Note: the PDK is modified. The flow below ran on ASAP7 with modified .lib files, in which the cells' delays, pin capacitances and power were randomly rescaled. The results are therefore not those of the original ASAP7. The other PDK files (.lef, .gds, wire RC) are unchanged.

**config.mk**
```make
export PLATFORM = asap7
export DESIGN_NAME = writeback_scoreboard
export DESIGN_NICKNAME = d
export VERILOG_FILES = /design/src/rtl/writeback_scoreboard.sv
export SDC_FILE = /design/constraint.sdc
export NUM_CORES = 1
export LEC_CHECK = 0
export ABC_AREA = 0
export BUFFER_PORTS_ARGS = -buffer_cell BUFx2_ASAP7_75t_R
export CAP_MARGIN = 40
export CORE_MARGIN = 1
export CORE_UTILIZATION = 46
export CORNER = TC
export CTS_CLUSTER_DIAMETER = 40
export DETAILED_ROUTE_END_ITERATION = 7
export GPL_TIMING_DRIVEN = 1
export PLACE_DENSITY = 0.75
export SYNTH_ARGS = -nofsm -noshare
export SYNTH_HDL_FRONTEND = slang
export SYNTH_SLANG_ARGS = --single-unit
export TC_NLDM_LIB_FILES = /design/modified/asap7sc7p5t_AO_RVT_TT_nldm_211120.lib /design/modified/asap7sc7p5t_INVBUF_RVT_TT_nldm_220122.lib /design/modified/asap7sc7p5t_OA_RVT_TT_nldm_211120.lib /design/modified/asap7sc7p5t_SIMPLE_RVT_TT_nldm_211120.lib /design/modified/asap7sc7p5t_SEQ_RVT_TT_nldm_220123.lib
```
**constraint.sdc**
```tcl
# times in ps, capacitances in fF
create_clock -name clk -period 1020 [get_ports clk]
set_input_delay 204 -clock clk [delete_from_list [all_inputs] [get_ports clk]]
set_output_delay 204 -clock clk [all_outputs]
set_load 10 [all_outputs]
```
**src/rtl/writeback_scoreboard.sv**
```systemverilog
// Register-file write port arbiter (ALU over LSU) with a busy scoreboard that
// stalls issue on RAW/WAW hazards against outstanding long-latency results.

module wb_busy_cell (
  input  logic clk,
  input  logic rst_n,
  input  logic set,
  input  logic clr,
  output logic busy
);
  // Set wins over clear; only reachable if a WAW stall is bypassed.
  always_ff @(posedge clk or negedge rst_n) begin
    if (!rst_n)   busy <= 1'b0;
    else if (set) busy <= 1'b1;
    else if (clr) busy <= 1'b0;
  end
endmodule

module writeback_scoreboard #(
  parameter int MAX_PENDING  = 4,
  parameter int STARVE_LIMIT = 3
) (
  input  logic        clk,
  input  logic        rst_n,
  input  logic        issue_valid,
  input  logic        issue_long,
  input  logic [4:0]  issue_rd,
  input  logic [4:0]  issue_rs1,
  input  logic [4:0]  issue_rs2,
  output logic        issue_stall,
  input  logic        alu_valid,
  input  logic [4:0]  alu_rd,
  input  logic [31:0] alu_data,
  input  logic        lsu_valid,
  output logic        lsu_ready,
  input  logic [4:0]  lsu_rd,
  input  logic [31:0] lsu_data,
  output logic [4:0]  rd_addr,
  output logic [31:0] rd_data,
  output logic        rd_we,
  output logic [31:0] busy_mask,
  output logic [3:0]  pending_cnt,
  output logic        err_unexpected
);
  localparam int SW = (STARVE_LIMIT < 1) ? 1 : $clog2(STARVE_LIMIT + 1);
  localparam logic [3:0]    MAXP = 4'(MAX_PENDING);
  localparam logic [SW-1:0] SLIM = SW'(STARVE_LIMIT);

  typedef struct packed {
    logic [4:0]  addr;
    logic [31:0] data;
    logic        lsu;
  } wb_req_t;

  logic          wb_lsu;
  logic [SW-1:0] starve;
  logic          lsu_hs, issue_acc, long_acc, hazard;
  logic [31:1]   busy_set, busy_clr;
  wb_req_t       wb_nxt;
  logic [3:0]    pend_nxt;

  assign lsu_ready = !alu_valid;
  assign lsu_hs    = lsu_valid && lsu_ready;

  assign hazard = busy_mask[issue_rs1] || busy_mask[issue_rs2] || busy_mask[issue_rd]
               || (issue_long && pending_cnt == MAXP)
               || (starve == SLIM);
  assign issue_stall = issue_valid && hazard;
  assign issue_acc   = issue_valid && !hazard;
  assign long_acc    = issue_acc && issue_long;

  // Busy clears on the edge that commits an LSU write into the register file,
  // so an issue in the following cycle already sees the new value.
  assign busy_mask[0] = 1'b0;
  for (genvar n = 1; n < 32; n++) begin : g_busy
    assign busy_set[n] = long_acc && (issue_rd == 5'(n));
    assign busy_clr[n] = rd_we && wb_lsu && (rd_addr == 5'(n));
    wb_busy_cell u_cell (
      .clk   (clk),
      .rst_n (rst_n),
      .set   (busy_set[n]),
      .clr   (busy_clr[n]),
      .busy  (busy_mask[n])
    );
  end

  always_comb begin
    wb_nxt = '{addr: rd_addr, data: rd_data, lsu: 1'b0};
    if (alu_valid)   wb_nxt = '{addr: alu_rd, data: alu_data, lsu: 1'b0};
    else if (lsu_hs) wb_nxt = '{addr: lsu_rd, data: lsu_data, lsu: 1'b1};
  end

  always_ff @(posedge clk or negedge rst_n) begin
    if (!rst_n) begin
      rd_addr <= '0;
      rd_data <= '0;
      rd_we   <= 1'b0;
      wb_lsu  <= 1'b0;
    end else begin
      rd_addr <= wb_nxt.addr;
      rd_data <= wb_nxt.data;
      rd_we   <= alu_valid || lsu_hs;
      wb_lsu  <= wb_nxt.lsu;
    end
  end

  // A return with nothing outstanding is flagged, never allowed to wrap.
  always_comb begin
    pend_nxt = pending_cnt;
    if (long_acc && !(lsu_hs && pending_cnt != 4'd0))
      pend_nxt = pending_cnt + 4'd1;
    else if (!long_acc && lsu_hs && pending_cnt != 4'd0)
      pend_nxt = pending_cnt - 4'd1;
  end

  always_ff @(posedge clk or negedge rst_n) begin
    if (!rst_n) begin
      pending_cnt    <= '0;
      err_unexpected <= 1'b0;
    end else begin
      pending_cnt <= pend_nxt;
      if (lsu_hs && pending_cnt == 4'd0) err_unexpected <= 1'b1;
    end
  end

  // Saturated starve count stalls issue so the ALU drains and the LSU gets through.
  always_ff @(posedge clk or negedge rst_n) begin
    if (!rst_n)                     starve <= '0;
    else if (lsu_hs || !lsu_valid)  starve <= '0;
    else if (starve != SLIM)        starve <= starve + SW'(1);
  end
endmodule

```
**asap7_excerpts/config.mk**
```make
# From asap7/config.mk (excerpt)
# A value set with ?= is a default, which the design's own settings replace.
export DONT_USE_CELLS          = *x1p*_ASAP7* *xp*_ASAP7*
export DONT_USE_CELLS          += SDF* ICG*
export PLACE_DENSITY ?= 0.60
export MIN_ROUTING_LAYER       ?= M2
export MIN_CLK_ROUTING_LAYER   ?= M4
export MAX_ROUTING_LAYER       ?= M7
```
**asap7_excerpts/tech.lef**
```lef
# From asap7/lef/asap7_tech_1x_201209.lef (excerpt)
LAYER M1
  TYPE ROUTING ;
  DIRECTION VERTICAL ;
  PITCH 0.036 ;
  WIDTH 0.018 ;
END M1
LAYER M2
  TYPE ROUTING ;
  DIRECTION HORIZONTAL ;
  WIDTH 0.018 ;
  PITCH 0.045 0.036 ;
END M2
LAYER M3
  TYPE ROUTING ;
  DIRECTION VERTICAL ;
  PITCH 0.036 ;
  WIDTH 0.018 ;
END M3
LAYER M4
  TYPE ROUTING ;
  DIRECTION HORIZONTAL ;
  PITCH 0.048 ;
  WIDTH 0.024 ;
END M4
LAYER M5
  TYPE ROUTING ;
  DIRECTION VERTICAL ;
  PITCH 0.048 ;
  WIDTH 0.024 ;
END M5
LAYER M6
  TYPE ROUTING ;
  DIRECTION HORIZONTAL ;
  PITCH 0.064 ;
  WIDTH 0.032 ;
END M6
LAYER M7
  TYPE ROUTING ;
  DIRECTION VERTICAL ;
  PITCH 0.064 ;
  WIDTH 0.032 ;
  TYPE ROUTING ;
  DIRECTION VERTICAL ;
END M7
# From asap7/lef/asap7sc7p5t_28_R_1x_220121a.lef (excerpt)
SITE asap7sc7p5t
  CLASS CORE ;
  SIZE 0.054 BY 0.270 ;
END asap7sc7p5t
```
**asap7_excerpts/setRC.tcl**
```tcl
# From asap7/setRC.tcl (excerpt)
# kohm/um and fF/um, for estimates until the routed wires are extracted.
set_layer_rc -layer M2 -resistance 4.62311E-02 -capacitance 1.84542E-01
set_layer_rc -layer M3 -resistance 3.63251E-02 -capacitance 1.53955E-01
set_layer_rc -layer M4 -resistance 2.03083E-02 -capacitance 1.89434E-01
set_layer_rc -layer M5 -resistance 1.93005E-02 -capacitance 1.71593E-01
set_layer_rc -layer M6 -resistance 1.18619E-02 -capacitance 1.76146E-01
set_layer_rc -layer M7 -resistance 1.25311E-02 -capacitance 1.47030E-01
set_wire_rc -signal -resistance 3.23151E-02 -capacitance 1.73323E-01
set_wire_rc -clock -resistance 5.13971E-02 -capacitance 1.44549E-01
```
**asap7_excerpts/modified/cells.lib**
```liberty
/* Modified .lib (not the original ASAP7 values) */
/* Excerpt of the modified library that the flow read. It holds, for a selection of cell families,
   the type with the most total area after synthesis of the first run. It also covers part of the
   worst setup path after synthesis of the first run. Delay tables are given for some arcs of that
   path, cut to the rows and columns near its slews and loads. The other tables are samples, cut to
   their first index points. All files have the units and conditions of the first. Everything else
   is left out. */
/* /design/modified/asap7sc7p5t_AO_RVT_TT_nldm_211120.lib (modified) */
library (asap7sc7p5t_AO_RVT_TT_nldm_211120) {
  delay_model : table_lookup;
  capacitive_load_unit (1,ff);
  leakage_power_unit : "1pW";
  time_unit : "1ps";
  voltage_unit : "1V";
  nom_voltage : 0.7;
  lu_table_template (delay_template_7x7_x1) {
    variable_1 : input_net_transition;
    variable_2 : total_output_net_capacitance;
  }
  cell (AO21x1_ASAP7_75t_R) {
    area : 0.08748;
    leakage_power () {
      value : 207.479;
    }
    pin (Y) {
      direction : output;
      function : "(A1 * A2) + (B)";
      timing () {
        related_pin : "A1";
        timing_sense : positive_unate;
        timing_type : combinational;
        cell_fall (delay_template_7x7_x1) {
          index_1 ("10, 20");
          index_2 ("0.72, 1.44");
          values ( \
            "17.1465, 19.6103", \
            "19.7861, 22.2403" \
          );
        }
      }
    }
    pin (A1) {
      direction : input;
      capacitance : 0.472621;
      rise_capacitance : 0.472621;
      fall_capacitance : 0.465357;
    }
    pin (A2) {
      direction : input;
      capacitance : 0.484517;
      rise_capacitance : 0.484517;
      fall_capacitance : 0.484168;
    }
    pin (B) {
      direction : input;
      capacitance : 0.485126;
      rise_capacitance : 0.479833;
      fall_capacitance : 0.485126;
    }
  }
}
/* /design/modified/asap7sc7p5t_INVBUF_RVT_TT_nldm_220122.lib (modified) */
library (asap7sc7p5t_INVBUF_RVT_TT_nldm_211120) {
  lu_table_template (delay_template_7x7_x1) {
    variable_1 : input_net_transition;
    variable_2 : total_output_net_capacitance;
  }
  cell (BUFx2_ASAP7_75t_R) {
    area : 0.0729;
    leakage_power () {
      value : 237.381;
    }
    pin (Y) {
      direction : output;
      function : "A";
    }
    pin (A) {
      direction : input;
      capacitance : 0.619764;
      rise_capacitance : 0.619764;
      fall_capacitance : 0.619707;
    }
  }
  cell (BUFx3_ASAP7_75t_R) {
    area : 0.08748;
    pin (Y) {
      direction : output;
      function : "A";
      timing () {
        related_pin : "A";
        timing_sense : positive_unate;
        timing_type : combinational;
        cell_fall (delay_template_7x7_x1) {
          index_1 ("5, 10, 20");
          index_2 ("2.88, 5.76, 11.52");
          values ( \
            "14.3387, 17.1953, 22.2493", \
            "15.6305, 18.4859, 23.5571", \
            "18.4197, 21.2593, 26.2018" \
          );
        }
      }
    }
    pin (A) {
      direction : input;
      capacitance : 0.730324;
      rise_capacitance : 0.730324;
      fall_capacitance : 0.730297;
    }
  }
  cell (INVx1_ASAP7_75t_R) {
    area : 0.04374;
    leakage_power () {
      value : 94.6438;
    }
    pin (Y) {
      direction : output;
      function : "!A";
      timing () {
        related_pin : "A";
        timing_sense : negative_unate;
        timing_type : combinational;
        cell_rise (delay_template_7x7_x1) {
          index_1 ("5, 10, 20");
          index_2 ("0.72, 1.44");
          values ( \
            "5.31851, 7.57776", \
            "6.69851, 8.94424", \
            "8.92676, 11.7568" \
          );
        }
      }
    }
    pin (A) {
      direction : input;
      capacitance : 0.539337;
      rise_capacitance : 0.539337;
      fall_capacitance : 0.539093;
    }
  }
}
/* /design/modified/asap7sc7p5t_OA_RVT_TT_nldm_211120.lib (modified) */
library (asap7sc7p5t_OA_RVT_TT_nldm_211120) {
  lu_table_template (delay_template_7x7_x1) {
    variable_1 : input_net_transition;
    variable_2 : total_output_net_capacitance;
  }
  power_lut_template (power_template_7x7_x1) {
    variable_1 : input_transition_time;
    variable_2 : total_output_net_capacitance;
  }
  cell (OA211x2_ASAP7_75t_R) {
    area : 0.11664;
    leakage_power () {
      value : 133.095;
    }
    pin (Y) {
      direction : output;
      function : "(A1 * B * C) + (A2 * B * C)";
      timing () {
        related_pin : "A2";
        timing_sense : positive_unate;
        timing_type : combinational;
        cell_fall (delay_template_7x7_x1) {
          index_1 ("10, 20");
          index_2 ("1.44, 2.88, 5.76");
          values ( \
            "25.6519, 28.7396, 33.6887", \
            "27.9189, 31.0032, 35.9587" \
          );
        }
      }
      internal_power () {
        related_pin : "C";
        when : "(!A1 * A2 * B)";
        rise_power (power_template_7x7_x1) {
          index_1 ("5, 10, 20");
          index_2 ("1.44, 2.88");
          values ( \
            "0.191574, 0.197866", \
            "0.189567, 0.196001", \
            "0.188138, 0.194079" \
          );
        }
      }
    }
    pin (A1) {
      direction : input;
      capacitance : 0.502735;
      rise_capacitance : 0.497617;
      fall_capacitance : 0.502735;
    }
    pin (A2) {
      direction : input;
      capacitance : 0.532415;
      rise_capacitance : 0.532151;
      fall_capacitance : 0.532415;
    }
    pin (B) {
      direction : input;
      capacitance : 0.405626;
      rise_capacitance : 0.405626;
      fall_capacitance : 0.399175;
    }
    pin (C) {
      direction : input;
      capacitance : 0.416588;
      rise_capacitance : 0.416588;
      fall_capacitance : 0.407732;
    }
  }
  cell (OA21x2_ASAP7_75t_R) {
    area : 0.10206;
    pin (Y) {
      direction : output;
      function : "(A1 * B) + (A2 * B)";
      timing () {
        related_pin : "A1";
        timing_sense : positive_unate;
        timing_type : combinational;
        cell_fall (delay_template_7x7_x1) {
          index_1 ("5, 10, 20, 40");
          index_2 ("5.76, 11.52");
          values ( \
            "25.8036, 33.6396", \
            "26.7837, 34.6399", \
            "28.7517, 36.6113", \
            "32.3892, 40.239" \
          );
        }
      }
    }
    pin (A1) {
      direction : input;
      capacitance : 0.571325;
      rise_capacitance : 0.563559;
      fall_capacitance : 0.571325;
    }
    pin (A2) {
      direction : input;
      capacitance : 0.602438;
      rise_capacitance : 0.601442;
      fall_capacitance : 0.602438;
    }
    pin (B) {
      direction : input;
      capacitance : 0.589834;
      rise_capacitance : 0.589834;
      fall_capacitance : 0.582064;
    }
  }
}
/* /design/modified/asap7sc7p5t_SIMPLE_RVT_TT_nldm_211120.lib (modified) */
library (asap7sc7p5t_SIMPLE_RVT_TT_nldm_211120) {
  lu_table_template (delay_template_7x7_x1) {
    variable_1 : input_net_transition;
    variable_2 : total_output_net_capacitance;
  }
  power_lut_template (power_template_7x7_x1) {
    variable_1 : input_transition_time;
    variable_2 : total_output_net_capacitance;
  }
  cell (AND2x2_ASAP7_75t_R) {
    area : 0.08748;
    leakage_power () {
      value : 142.297;
    }
    pin (Y) {
      direction : output;
      function : "(A * B)";
      timing () {
        related_pin : "A";
        timing_sense : positive_unate;
        timing_type : combinational;
        cell_fall (delay_template_7x7_x1) {
          index_1 ("5, 10");
          index_2 ("1.44, 2.88, 5.76, 11.52");
          values ( \
            "23.9903, 27.7487, 34.1303, 45.7698", \
            "26.07, 29.9444, 36.2342, 48.0024" \
          );
        }
      }
    }
    pin (A) {
      direction : input;
      capacitance : 0.579991;
      rise_capacitance : 0.579991;
      fall_capacitance : 0.564124;
    }
    pin (B) {
      direction : input;
      capacitance : 0.631586;
      rise_capacitance : 0.63123;
      fall_capacitance : 0.631586;
    }
  }
  cell (FAx1_ASAP7_75t_R) {
    area : 0.20412;
    leakage_power () {
      value : 186.726;
    }
    pin (CON) {
      direction : output;
      function : "(!A * !B) + (!A * !CI) + (!B * !CI)";
      timing () {
        related_pin : "A";
        timing_sense : negative_unate;
        timing_type : combinational;
        cell_rise (delay_template_7x7_x1) {
          index_1 ("5, 10");
          index_2 ("0.72, 1.44, 2.88");
          values ( \
            "15.7377, 20.3543, 29.5371", \
            "17.0486, 21.7093, 30.8808" \
          );
        }
      }
    }
    pin (SN) {
      direction : output;
      function : "(A * B * !CI) + (A * !B * CI) + (!A * B * CI) + (!A * !B * !CI)";
    }
    pin (A) {
      direction : input;
      capacitance : 1.90004;
      rise_capacitance : 1.89622;
      fall_capacitance : 1.90004;
    }
    pin (B) {
      direction : input;
      capacitance : 2.07658;
      rise_capacitance : 2.07569;
      fall_capacitance : 2.07658;
    }
    pin (CI) {
      direction : input;
      capacitance : 1.55424;
      rise_capacitance : 1.55199;
      fall_capacitance : 1.55424;
    }
  }
  cell (NAND2x1_ASAP7_75t_R) {
    area : 0.08748;
    leakage_power () {
      value : 103.096;
    }
    pin (Y) {
      direction : output;
      function : "(!A) + (!B)";
      timing () {
        related_pin : "A";
        timing_sense : negative_unate;
        timing_type : combinational;
        cell_rise (delay_template_7x7_x1) {
          index_1 ("5, 10, 20");
          index_2 ("0.72, 1.44, 2.88");
          values ( \
            "9.44316, 12.1406, 17.4017", \
            "11.0042, 13.7901, 19.0337", \
            "14.3331, 17.0666, 22.3752" \
          );
        }
      }
      internal_power () {
        related_pin : "B";
        rise_power (power_template_7x7_x1) {
          index_1 ("5, 10, 20");
          index_2 ("0.72, 1.44, 2.88");
          values ( \
            "0.230735, 0.239914, 0.247347", \
            "0.221658, 0.228849, 0.237167", \
            "0.212678, 0.21815, 0.226438" \
          );
        }
      }
    }
    pin (A) {
      direction : input;
      capacitance : 0.871361;
      rise_capacitance : 0.871361;
      fall_capacitance : 0.839494;
    }
    pin (B) {
      direction : input;
      capacitance : 0.871491;
      rise_capacitance : 0.870182;
      fall_capacitance : 0.871491;
    }
  }
  cell (NOR2x1_ASAP7_75t_R) {
    area : 0.08748;
    leakage_power () {
      value : 101.758;
    }
    pin (Y) {
      direction : output;
      function : "(!A * !B)";
      timing () {
        related_pin : "A";
        timing_sense : negative_unate;
        timing_type : combinational;
        cell_rise (delay_template_7x7_x1) {
          index_1 ("5, 10");
          index_2 ("0.72, 1.44");
          values ( \
            "9.97086, 12.985", \
            "11.5862, 14.6242" \
          );
        }
      }
    }
    pin (A) {
      direction : input;
      capacitance : 1.14155;
      rise_capacitance : 1.09867;
      fall_capacitance : 1.14155;
    }
    pin (B) {
      direction : input;
      capacitance : 1.15959;
      rise_capacitance : 1.15959;
      fall_capacitance : 1.15677;
    }
  }
  cell (OR2x2_ASAP7_75t_R) {
    area : 0.08748;
    pin (Y) {
      direction : output;
      function : "(A) + (B)";
      timing () {
        related_pin : "B";
        timing_sense : positive_unate;
        timing_type : combinational;
        cell_fall (delay_template_7x7_x1) {
          index_1 ("10, 20, 40");
          index_2 ("1.44, 2.88, 5.76");
          values ( \
            "23.3757, 26.6968, 32.2204", \
            "26.502, 29.8237, 35.3519", \
            "32.2681, 35.6396, 41.196" \
          );
        }
      }
    }
    pin (A) {
      direction : input;
      capacitance : 0.57259;
      rise_capacitance : 0.559868;
      fall_capacitance : 0.57259;
    }
    pin (B) {
      direction : input;
      capacitance : 0.588463;
      rise_capacitance : 0.588463;
      fall_capacitance : 0.587102;
    }
  }
  cell (OR3x1_ASAP7_75t_R) {
    area : 0.08748;
    leakage_power () {
      value : 122.495;
    }
    pin (Y) {
      direction : output;
      function : "(A) + (B) + (C)";
    }
    pin (A) {
      direction : input;
      capacitance : 0.668405;
      rise_capacitance : 0.668405;
      fall_capacitance : 0.666036;
    }
    pin (B) {
      direction : input;
      capacitance : 0.62496;
      rise_capacitance : 0.61217;
      fall_capacitance : 0.62496;
    }
    pin (C) {
      direction : input;
      capacitance : 0.625283;
      rise_capacitance : 0.611299;
      fall_capacitance : 0.625283;
    }
  }
  cell (TIEHIx1_ASAP7_75t_R) {
    area : 0.04374;
    leakage_power () {
      value : 1.25387;
    }
    pin (H) {
      direction : output;
      function : "1";
    }
  }
  cell (XNOR2x2_ASAP7_75t_R) {
    area : 0.16038;
    leakage_power () {
      value : 286.21;
    }
    pin (Y) {
      direction : output;
      function : "(A * B) + (!A * !B)";
      timing () {
        related_pin : "A";
        timing_sense : positive_unate;
        timing_type : combinational;
        when : "B";
        cell_rise (delay_template_7x7_x1) {
          index_1 ("5, 10");
          index_2 ("1.44, 2.88");
          values ( \
            "14.3002, 16.7136", \
            "15.0542, 17.4673" \
          );
        }
      }
    }
    pin (A) {
      direction : input;
      capacitance : 0.953202;
      rise_capacitance : 0.949025;
      fall_capacitance : 0.953202;
    }
    pin (B) {
      direction : input;
      capacitance : 0.921541;
      rise_capacitance : 0.921541;
      fall_capacitance : 0.819055;
    }
  }
}
/* /design/modified/asap7sc7p5t_SEQ_RVT_TT_nldm_220123.lib (modified) */
library (asap7sc7p5t_SEQ_RVT_TT_nldm_220123) {
  lu_table_template (delay_template_7x7) {
    variable_1 : input_net_transition;
    variable_2 : total_output_net_capacitance;
  }
  power_lut_template (passive_power_template_7x1) {
    variable_1 : input_transition_time;
  }
  cell (DFFASRHQNx1_ASAP7_75t_R) {
    area : 0.37908;
    leakage_power () {
      value : 326.067;
    }
    pin (QN) {
      direction : output;
      function : "IQN";
      timing () {
        related_pin : "CLK";
        timing_sense : non_unate;
        timing_type : rising_edge;
        cell_rise (delay_template_7x7) {
          index_1 ("5, 10");
          index_2 ("0.72, 1.44");
          values ( \
            "32.3102, 35.5777", \
            "33.3967, 36.6632" \
          );
        }
      }
    }
    pin (CLK) {
      direction : input;
      capacitance : 0.416609;
      rise_capacitance : 0.416609;
      fall_capacitance : 0.414986;
      internal_power () {
        when : "(!D * !RESETN * !SETN * !QN)";
        rise_power (passive_power_template_7x1) {
          index_1 ("5, 10, 20");
          values ( \
            "0.3845, 0.380316, 0.373288" \
          );
        }
      }
    }
    pin (D) {
      direction : input;
      capacitance : 0.505511;
      rise_capacitance : 0.505511;
      fall_capacitance : 0.50288;
    }
    pin (RESETN) {
      direction : input;
      capacitance : 0.665811;
      rise_capacitance : 0.665811;
      fall_capacitance : 0.663592;
    }
    pin (SETN) {
      direction : input;
      capacitance : 0.971505;
      rise_capacitance : 0.969516;
      fall_capacitance : 0.971505;
    }
    ff (IQN,IQNN) {
      clear : "!SETN";
      clocked_on : "CLK";
      next_state : "!D";
      preset : "!RESETN";
    }
  }
}
```
# results with the modified .lib
# [Cells and area after synthesis of the first run, for the excerpt's cell types]
[synth_cell_usage] lib_cell="DFFASRHQNx1" count=77 total_area_um2=29.189
[synth_cell_usage] lib_cell="OA211x2" count=49 total_area_um2=5.715
[synth_cell_usage] lib_cell="NAND2x1" count=60 total_area_um2=5.249
[synth_cell_usage] lib_cell="AND2x2" count=58 total_area_um2=5.074
[synth_cell_usage] lib_cell="BUFx2" count=66 total_area_um2=4.811
[synth_cell_usage] lib_cell="OA21x2" count=42 total_area_um2=4.287
[synth_cell_usage] lib_cell="INVx1" count=97 total_area_um2=4.243
[synth_cell_usage] lib_cell="OR3x1" count=47 total_area_um2=4.112
[synth_cell_usage] lib_cell="NOR2x1" count=41 total_area_um2=3.587
[synth_cell_usage] lib_cell="AO21x1" count=31 total_area_um2=2.712
[synth_cell_usage] lib_cell="XNOR2x2" count=3 total_area_um2=0.481
[synth_cell_usage] lib_cell="BUFx3" count=5 total_area_um2=0.437
[synth_cell_usage] lib_cell="OR2x2" count=4 total_area_um2=0.350
[synth_cell_usage] lib_cell="FAx1" count=1 total_area_um2=0.204
[synth_cell_usage] lib_cell="TIEHIx1" count=1 total_area_um2=0.044
[synth_cell_usage] lib_cell="types not in the excerpt (21)" count=84 total_area_um2=9.842
[synth_cell_usage] lib_cell="total" count=666 total_area_um2=80.336

# [Cell delays on the worst setup path before layout of the first run]
# No wires, ideal clock.
[synth_launch] path_type="input to output" port_arrival_ps=204.0
[synth_path_arcs] lib_cell="BUFx3" pins="A to Y" edges="fall to fall" input_slew_ps=0.0 fanout=10 load_cap_fF=8.57 arc_delay_ps=18.4 out_arrival_ps=222.4
[synth_path_arcs] lib_cell="BUFx3" pins="A to Y" edges="fall to fall" input_slew_ps=17.9 fanout=10 load_cap_fF=5.32 arc_delay_ps=20.3 out_arrival_ps=242.6
[synth_path_arcs] lib_cell="OA211x2" pins="A2 to Y" edges="fall to fall" input_slew_ps=12.6 fanout=1 load_cap_fF=0.50 arc_delay_ps=24.2 out_arrival_ps=266.9
[synth_path_arcs] lib_cell="OA33x2" pins="A2 to Y" edges="fall to fall" input_slew_ps=9.6 fanout=1 load_cap_fF=0.47 arc_delay_ps=30.0 out_arrival_ps=296.9
[synth_path_arcs] lib_cell="AO21x1" pins="A1 to Y" edges="fall to fall" input_slew_ps=10.5 fanout=1 load_cap_fF=0.56 arc_delay_ps=16.7 out_arrival_ps=313.6
[synth_path_arcs] lib_cell="AND2x2" pins="A to Y" edges="fall to fall" input_slew_ps=7.2 fanout=3 load_cap_fF=4.17 arc_delay_ps=31.6 out_arrival_ps=345.2
[synth_path_arcs] lib_cell="OR2x2" pins="B to Y" edges="fall to fall" input_slew_ps=22.6 fanout=4 load_cap_fF=2.48 arc_delay_ps=29.7 out_arrival_ps=374.9
[synth_path_arcs] lib_cell="OA21x2" pins="A1 to Y" edges="fall to fall" input_slew_ps=14.4 fanout=1 load_cap_fF=10.00 arc_delay_ps=33.4 out_arrival_ps=408.3
[synth_path_end] arrival_ps=408.3 required_time_ps=816.0 setup_slack_ps=407.7

# results with the modified .lib
==> summary.txt, run 1 <==
Run status
  – Status: complete, no violations

Global routing
  – Largest net degree at the start of global routing: 44
  – Grt total ovfl: 0
  – First-pass GRT wire length: 3.098 mm
  – GRT Total Usage: 10.56%
  – Vias in the first global route: slightly above 6000

Worst setup path
  – Worst Reg-to-Reg Cells: 11
  – Worst setup SP type: input port
  – R2R setup slack: 637 ps
  – Worst R2R Start: g_busy[15].u_cell.busy
  – Worst path required time: between 800 and 900 ps
  – Worst Setup Path Type: input port to output pin
  – Reg2reg end: pending_cnt[1]
  – Worst setup endpoint: issue_stall
  – Data arrival time of the critical path: 456 ps
  – Nature of the critical path endpoint: output pin
  – CP startpoint: issue_rd[1]
  – Max FO, Critical Path: 38

Detailed routing
  – First-pass DRT Iterations: 5
  – # DRC: 0
  – WL M3: approximately 900 um
  – Wire length on M2: around 680 um
  – DR vias/cell: just under 7
  – Initial DRC Count: 190
  – Vias: 6557
  – Routed WL per cell: 2.071 um
  – WL M4: 290 um
  – Antenna-violating nets left: 0
  – Drt total wl: around 2.0 mm

STA
  – TNS Setup: 0 ps
  – Worst Tran Pin Value: ~140 ps
  – # setup viols final: 0
  – RSZ-0062 raised after global routing: no
  – F_max: around 1500 MHz
  – Fin. Hold Viols: 0
  – Slew headroom: around 56%
  – Worst setup slack after layout: 360.3 ps
  – Min cycle time layout: 659.7 ps
  – Hold_ws: 43.84 ps
  – Slew Limit Fails: 0
  – Final cycle utilization of the critical path: approximately two thirds
  – Setup Skew: 3.547 ps

Yosys
  – Main synth FF type: DFFASRHQNx1
  – Cell count after synthesis: 666
  – YS warnings: 1
  – Mean Syn Cell Area: 0.1206 um2
  – Cell variety after synth: 36
  – Synth top area share: a little over a third
  – Area contributors post-synth: DFFASRHQNx1, OA211x2, NAND2x1
  – Area leader, netlist: DFFASRHQNx1
  – Commonest cells in the netlist: INVx1, DFFASRHQNx1, BUFx2
  – Async S/R FF share, synth: 100.0%
  – Seq cells post-synth: 77
  – Synthesized area: 80.34 um2
  – Most common cell in the netlist: INVx1
  – Seq/Total Area, Yosys: 36.33%

Place
  – Final GP Congestion: 0.6149
  – Cell area after placement: 94.25 um2
  – Setup WS pre-CTS: about 370 ps
  – Port Buf Inserts: 170
  – DP HPWL: 1.528 mm

Finish
  – Area Growth Syn to Fin: 19.62%
  – Share of cells above drive strength 1: between 40% and 50%
  – Design area: a little under 100 um2
  – Number of inserted diodes: 0
  – Final net count: roughly 950
  – Fillers: between 900 and 1000

CTS
  – Resize count post-CTS: 0
  – Hold Buf Count CTS: 0
  – Post-CTS Setup Inserts: 0
  – Clock sinks: 77
  – CTS tree: built
  – Skew-Pair Late Insertion Delay: 50 ps
  – H-Tree Depth: 3
  – Clock Pin Slew Worst Setup and Hold Paths: 20 ps
  – TritonCTS buffer count: 9
  – CTS Buffer Depth: 2
  – Root Buffer: BUFx4

Floorplanning
  – Die Ht: 15.22 um
  – Die area: 231.5 um2
  – # IOs: 172
  – Die span in x: 15.22 um
  – Initial Utilization: a little under half
  – Row cnt: 48
  – Core area: 170.8 um2

Run
  – MaxCap Viol Count: 0

Power and ir drop
  – Leak Pwr: 90.84 nW
  – Power Dens Cells: 3196 mW/mm2
  – Highest ir drop seen on vdd: roughly 0.0012 V

Min path
  – Worst hold path depth: 2
  – Hold WC Path Type: flop to flop
==> worst max-delay path, cell delays in order <==
cell and delay (ps):
BUFx2 52, INVx1 26, AND3x1 30, OA31x2 19, OR5x1 49, AO21x1 21
OA21x2 18, BUFx2 26
==> area by class of cell <==
cell class                 count  area [um2]  area share [%]
multi-input combinational    414       40.96           42.62
sequential                    77       29.19           30.37
timing repair buffer         175       13.59           14.14
inverter                      98       4.301           4.476
tie                           78       3.412           3.550
tap                           96       2.799           2.913
clock inverter                 7      0.9331          0.9710
clock buffer                   9      0.9185          0.9558
==> layer usage <==
| layer | share of wire, % | up-vias | GRT usage [%] |
|---|---|---|---|
| M1 | - | 2468 | - |
| M2 | 35 | 3400 | 23.77 |
| M3 | 45 | 564 | 19.16 |
| M4 | 15 | 125 | 5.307 |
| M5 | 6.1 | 0 | 4.021 |
| M6 | 0 | 0 | 0 |
| M7 | 0 | - | 0 |
==> state kept, by name (all words and copies together) (netlist names) <==
register / cells
rd_data: 32
err_unexpected: 1
rd_addr: 5
pending_cnt: 4
rd_we: 1
starve: 2
g_busy.u_cell.busy: 31
wb_lsu: 1
==> layout by cell type, fill, tap and decap left out, drive strengths merged, types with 5 or more instances in the layout <==
cell	count
AND3	20
TIEHI	77
AND2	60
INV	104
OA21	42
AO21	33
OR3	47
OA211	49
AND4	5
AOI21	22
NAND2	60
OA33	6
AO32	9
BUF	184
DFFASRHQN	77
NOR2	41
==> worst min-delay path by stage <==
| stage | from | endpoint | slack, ps |
|---|---|---|---|
| global route | err_unexpected | err_unexpected | 48 |
| finish | err_unexpected | err_unexpected | 44 |
| floorplan | g_busy[1].u_cell.busy | g_busy[1].u_cell.busy | 46 |
| detailed placement | err_unexpected | err_unexpected | 45 |
| CTS | err_unexpected | err_unexpected | 44 |
| global placement | err_unexpected | err_unexpected | 44 |
==> power by group <==
group	total [mW]	switching [mW]	internal, mW
logic	0.126	0.0763	0.0492
registers	0.124	0.0111	0.113
clock network	0.0572	0.0344	0.0228
==> metrics by stage <==
stage	util, %	std cells	total power [mW]
6_report	56.28	954	0.3072
4_1_cts	56.28	954	0.3077
2_1_floorplan	-	742	0.2276
3_3_place_gp	54.59	935	0.2507
3_5_place_dp	55.19	938	0.2522
5_1_grt	56.28	954	0.3160
==> cell families after synthesis <==
family / share of synthesized area [%]
AOI/OAI and AO/OA: 22.89
buffers and inverters: 12.58
xor gates and xnor gates: 0.5989
adders and majority gates: 0.2541
DFF: 36.33
other: 0.1089
and+or+nand+nor: 27.24
(Power assumes the default switching activity.)
==> run 2, diff against run 1 <==
==> constraint.sdc (replaced) <==
# times in ps, capacitances in fF
create_clock -name clk -period 674 [get_ports clk]
set_input_delay 134.8 -clock clk [delete_from_list [all_inputs] [get_ports clk]]
set_output_delay 134.8 -clock clk [all_outputs]
set_load 10 [all_outputs]
# results with the modified .lib
==> run 2 against run 1 <==
  * Wire length increased by 1.1%
  * Register-to-register slack got worse by 340 ps
  * Die area unchanged
  * First-iteration DRC count up 27%
  * Worst setup slack got worse by 210 ps
  * Utilization fell by 0.18 points
  * Critical path type unchanged
  * Design area down 0.32%
  * Flip-flop and latch count unchanged
  * Clock power grew 47%
  * Critical endpoint unchanged
  * Sequential share of layout area rose by 0.097 points
  * Critical path depth increased by 1
  * Clock skew grew 1.1 ps
==> summary.txt, run 2 (synthesis gave the netlist of run 1 again) <==
Global routing
  – Grt total ovfl: 0
  – First-pass GRT wire length: 3.059 mm
  – GRT Total Usage: between 10% and 20%
  – Largest net degree at the start of global routing: 65
  – Vias in the first global route: approximately 6000

Power and ir drop
  – Leak Pwr: 90.47 nW
  – Power Dens Cells: 4831 mW/mm2
  – Highest ir drop seen on vdd: approximately 0.0015 V

STA
  – Slew Limit Fails: 0
  – # setup viols final: 0
  – F_max: 1926 MHz
  – Slew headroom: between 60% and 70%
  – Fin. Hold Viols: 0
  – Setup Skew: 4.615 ps
  – RSZ-0062 raised after global routing: no
  – Worst Tran Pin Value: 112.8 ps
  – Min cycle time layout: 519.2 ps
  – Hold_ws: between 40 and 50 ps
  – Final cycle utilization of the critical path: roughly 77%
  – TNS Setup: 0 ps

Detailed routing
  – First-pass DRT Iterations: 4
  – Drt total wl: 1.998 mm
  – DR vias/cell: between 6 and 7
  – # DRC: 0
  – Antenna-violating nets left: 0
  – Routed WL per cell: 2.094 um
  – Vias: 6544
  – WL M3: 897 um
  – Wire length on M2: around 700 um
  – WL M4: 287 um
  – Initial DRC Count: 242

CTS
  – Root Buffer: BUFx4
  – Post-CTS Setup Inserts: 0
  – Hold Buf Count CTS: 0
  – Clock Pin Slew Worst Setup and Hold Paths: 18 ps
  – Resize count post-CTS: 0
  – H-Tree Depth: 3
  – TritonCTS buffer count: 9
  – CTS Buffer Depth: 2
  – Skew-Pair Late Insertion Delay: a little under 50 ps
  – CTS tree: built
  – Clock sinks: 77

Floorplanning
  – Die span in x: 15.22 um
  – Core area: 170.8 um2
  – # IOs: between 150 and 200
  – Row cnt: 48
  – Die area: 231.5 um2
  – Initial Utilization: 47.05%
  – Die Ht: 15.22 um

Worst setup path
  – Nature of the critical path endpoint: output pin
  – Worst Setup Path Type: input port to output pin
  – Data arrival time of the critical path: slightly below 400 ps
  – Max FO, Critical Path: 29
  – Worst path required time: 539 ps
  – Worst setup SP type: input port

Finish
  – Reg with most FFs: rd_data
  – Commonest non-fill, non-tap cells in the layout: BUFx2, INVx1, DFFASRHQNx1, TIEHIx1, NAND2x1
  – Share of cells above drive strength 1: 42.42%
  – Biggest regs: rd_data (32), g_busy.u_cell.busy (31), rd_addr (5)
  – Fillers: 975
  – Number of inserted diodes: 0
  – Final net count: 950
  – Commonest non-fill, non-tap cell in the layout: BUFx2
  – Finished Core Util: 56.10%
  – Max FFs per register: 32
  – Area Growth Syn to Fin: 19.24%

Place
  – DP HPWL: 1.535 mm
  – Final GP Congestion: 0.5971
  – Port Buf Inserts: 170

Run
  – MaxCap Viol Count: 0

Run status
  – Status: complete, no violations

Min path
  – Hold WC Path Type: flop to flop
==> run 2: final timing paths <==
check,from,endpoint,slack (ps),cells after the start
max,issue_rs1[1],issue_stall,155,9
max reg2reg,g_busy[15].u_cell.busy,pending_cnt[1],301,11
min reg2reg,err_unexpected,err_unexpected,44,2
min,err_unexpected,err_unexpected,44,2
min in group asynchronous,rst_n,rd_data[25],100,2
max in group asynchronous,rst_n,pending_cnt[0],519,3
==> run 2: final cells by class <==
class | instances | area (um2) | share of cell area [%]
well taps | 96 | 2.799 | 2.922
tie cells | 78 | 3.412 | 3.562
clock buffers | 11 | 1.152 | 1.202
repair buffers | 176 | 13.62 | 14.22
clock inverters | 4 | 0.3645 | 0.3805
inverters | 98 | 4.301 | 4.490
multi-input cells | 414 | 40.96 | 42.75
flip-flops and latches | 77 | 29.19 | 30.47
==> run 2: critical path, stage by stage <==
cell and delay [ps]:
BUFx2 42, NAND2x1 14, OA211x2 29, OA33x2 30, AO21x1 18, AND2x2 33
OR2x2 32, OA21x2 19, BUFx2 26
==> run 2: power by group <==
group	total (mW)	internal, mW	leakage [nW]	switching (mW)
Clock	0.0841	0.0373	3.15	0.0468
Sequential	0.189	0.172	14.5	0.0168
Combinational	0.190	0.0745	72.9	0.115
Total	0.463	0.284	90.5	0.179
==> run 2: per-stage QoR <==
| step | area [um2] | cells | worst slack [ps] | power (mW) |
|---|---|---|---|---|
| floorplan | 83.66 | 742 | 200.1 | 0.3444 |
| global placement | 93.40 | 937 | 154.4 | 0.3798 |
| detailed placement | 94.27 | 939 | 150.2 | 0.3818 |
| CTS | 95.79 | 954 | 158.6 | 0.4639 |
| global route | 95.79 | 954 | 150.3 | 0.4757 |
| finish | 95.79 | 954 | 154.8 | 0.4627 |
==> run 2: routing by layer <==
metal | track usage, % | part of all wire [%] | vias to the layer above
M2 | 23.07 | 35 | 3459
M5 | 3.843 | 5.8 | 2
M7 | 0 | 0 | -
M1 | - | - | 2469
M3 | 19.50 | 45 | 494
M6 | 0 | 0 | 0
M4 | 5.599 | 14 | 120
==> run 3, diff against run 2 <==
--- a/config.mk
+++ b/config.mk
@@ -14,7 +14,7 @@
 export CTS_CLUSTER_DIAMETER = 40
 export DETAILED_ROUTE_END_ITERATION = 7
 export GPL_TIMING_DRIVEN = 1
-export PLACE_DENSITY = 0.75
+export PLACE_DENSITY = 0.78
 export SYNTH_ARGS = -nofsm -noshare
 export SYNTH_HDL_FRONTEND = slang
 export SYNTH_SLANG_ARGS = --single-unit
==> constraint.sdc (replaced) <==
# times in ps, capacitances in fF
create_clock -name clk -period 430 [get_ports clk]
set_input_delay 86 -clock clk [delete_from_list [all_inputs] [get_ports clk]]
set_output_delay 86 -clock clk [all_outputs]
set_load 10 [all_outputs]
# results with the modified .lib
==> run 3 against run 2 <==
  * Clock skew decreased by 1.2 ps
  * Worst hold slack better by 1.3 ps
  * Clock power increased by 63%
  * Clock-buffer cell count is 1 higher
==> summary.txt, run 3 (synthesis gave the netlist of run 1 again) <==
STA
  – Slew headroom: about half
  – # setup viols final: 0
  – Min cycle time layout: 409.5 ps
  – Fin. Hold Viols: 0
  – Worst Tran Pin Value: 162.2 ps
  – TNS Setup: 0 ps
  – RSZ-0062 raised after global routing: no
  – Setup Skew: between 3 and 4 ps
  – F_max: 2442 MHz
  – Slew Limit Fails: 0
  – Hold_ws: 45.32 ps
  – Final cycle utilization of the critical path: around 95%

Worst setup path
  – Reg2reg end: pending_cnt[1]
  – CP startpoint: issue_rs1[0]
  – CP max stage delay: 34 ps
  – Worst path required time: approximately 340 ps
  – Crit path cell chain: BUFx2, INVx1, OA211x2, OA33x2, AO21x1, AND2x2, OR2x2, OA21x2, BUFx2
  – Worst R2R Start: g_busy[15].u_cell.busy
  – Worst Setup Path Type: input port to output pin
  – Worst setup SP type: input port
  – Max FO, Critical Path: 12
  – Worst Reg-to-Reg Cells: 11
  – Data arrival time of the critical path: 324 ps
  – Nature of the critical path endpoint: output pin
  – Max stage delay cell, worst path: OA211x2
  – R2R setup slack: 88 ps
  – CP most frequent cell: BUFx2

Detailed routing
  – DR vias/cell: 6.879
  – Vias: between 6000 and 7000
  – Initial DRC Count: 201
  – First-pass DRT Iterations: 4
  – # DRC: 0
  – Routed WL per cell: about 2.1 um
  – Drt total wl: 2.015 mm
  – Antenna-violating nets left: 0

Finish
  – Number of inserted diodes: 0
  – Share of cells above drive strength 1: 43.02%
  – Area Growth Syn to Fin: 20.07%
  – Fillers: between 900 and 1000
  – Reg with most FFs: rd_data
  – Biggest regs: rd_data (32), g_busy.u_cell.busy (31), rd_addr (5)
  – Commonest non-fill, non-tap cell in the layout: BUFx2
  – Commonest non-fill, non-tap cells in the layout: BUFx2, INVx1, DFFASRHQNx1, TIEHIx1, NAND2x1
  – Final net count: 959
  – Max FFs per register: 32

Place
  – DP HPWL: 1.576 mm
  – Final GP Congestion: 0.5946
  – Port Buf Inserts: 170

CTS
  – TritonCTS buffer count: 9
  – CTS Buffer Depth: 2
  – H-Tree Depth: 3
  – Post-CTS Setup Inserts: 0
  – Hold Buf Count CTS: 0
  – CTS tree: built
  – Skew-Pair Late Insertion Delay: roughly 48 ps
  – Resize count post-CTS: 0
  – Clock Pin Slew Worst Setup and Hold Paths: 18 ps
  – Clock sinks: 77
  – Root Buffer: BUFx4

Floorplanning
  – # IOs: 172
  – Die span in x: about 15 um
  – Die area: 231.5 um2
  – Row cnt: 48
  – Initial Utilization: 47.05%
  – Core area: 170.8 um2
  – Die Ht: 15.22 um

Min path
  – HP Start: err_unexpected
  – Worst hold path depth: 2
  – Hold WC Path Type: flop to flop
  – Hold Path Sink: err_unexpected

Global routing
  – Vias in the first global route: 6060
  – Grt total ovfl: 0
  – First-pass GRT wire length: 3.058 mm
  – Largest net degree at the start of global routing: 75
  – GRT Total Usage: between 10% and 20%

Power and ir drop
  – Power Dens Cells: 7589 mW/mm2
  – Highest ir drop seen on vdd: 0.002619 V
  – Leak Pwr: 91.86 nW

Run status
  – Status: complete, no violations

Run
  – MaxCap Viol Count: 0
==> run 3: metrics by stage <==
step / instance area [um2] / utilization (%) / cells / total power, mW / worst slack, ps
6_report: 96.46 / 56.49 / 963 / 0.7321 / 20.50
5_1_grt: 96.46 / 56.49 / 963 / 0.7513 / 16.52
4_1_cts: 96.46 / 56.49 / 963 / 0.7336 / 22.47
3_5_place_dp: 94.89 / 55.57 / 948 / 0.6002 / 15.93
3_3_place_gp: 94.57 / 55.38 / 947 / 0.5977 / 18.38
2_1_floorplan: 83.66 / - / 742 / 0.5397 / 15.66
==> run 3: cell type report <==
cell class	instances	area, um2	share of cell area, %
repair buffers	185	14.23	14.75
tie cells	78	3.412	3.537
clock buffers	12	1.268	1.315
multi-input cells	414	40.96	42.46
clock inverters	3	0.3062	0.3174
inverters	98	4.301	4.459
flip-flops and latches	77	29.19	30.26
well taps	96	2.799	2.902
==> run 3: critical path: cells and delay by family <==
kind	cells	cell delay, ps
AND/OR/NAND/NOR	2	66
buffers and inverters	3	67
AO/OA/AOI/OAI	4	100
==> run 3: worst max-delay path by stage <==
stage                     end  slack, ps  cells after the start
6_report          issue_stall         21                      9
5_1_grt           issue_stall         17                      9
3_5_place_dp   pending_cnt[1]         16                     12
4_1_cts           issue_stall         22                      9
2_1_floorplan  pending_cnt[1]         16                     12
3_3_place_gp   pending_cnt[1]         18                     12
==> run 3: layer usage <==
layer	up-vias	routed length [um]	GRT usage, %
M1	2488	-	-
M2	3448	662	22.64
M3	575	928	19.96
M4	113	300	4.689
M5	0	124	4.004
M6	0	0	0
M7	-	0	0
==> run 3: where the power goes <==
part / internal (mW) / leakage, nW / switching (mW)
Sequential: 0.269 / 14.5 / 0.0261
Combinational: 0.118 / 74.1 / 0.182
Clock: 0.0627 / 3.29 / 0.0742
Total: 0.450 / 91.9 / 0.282
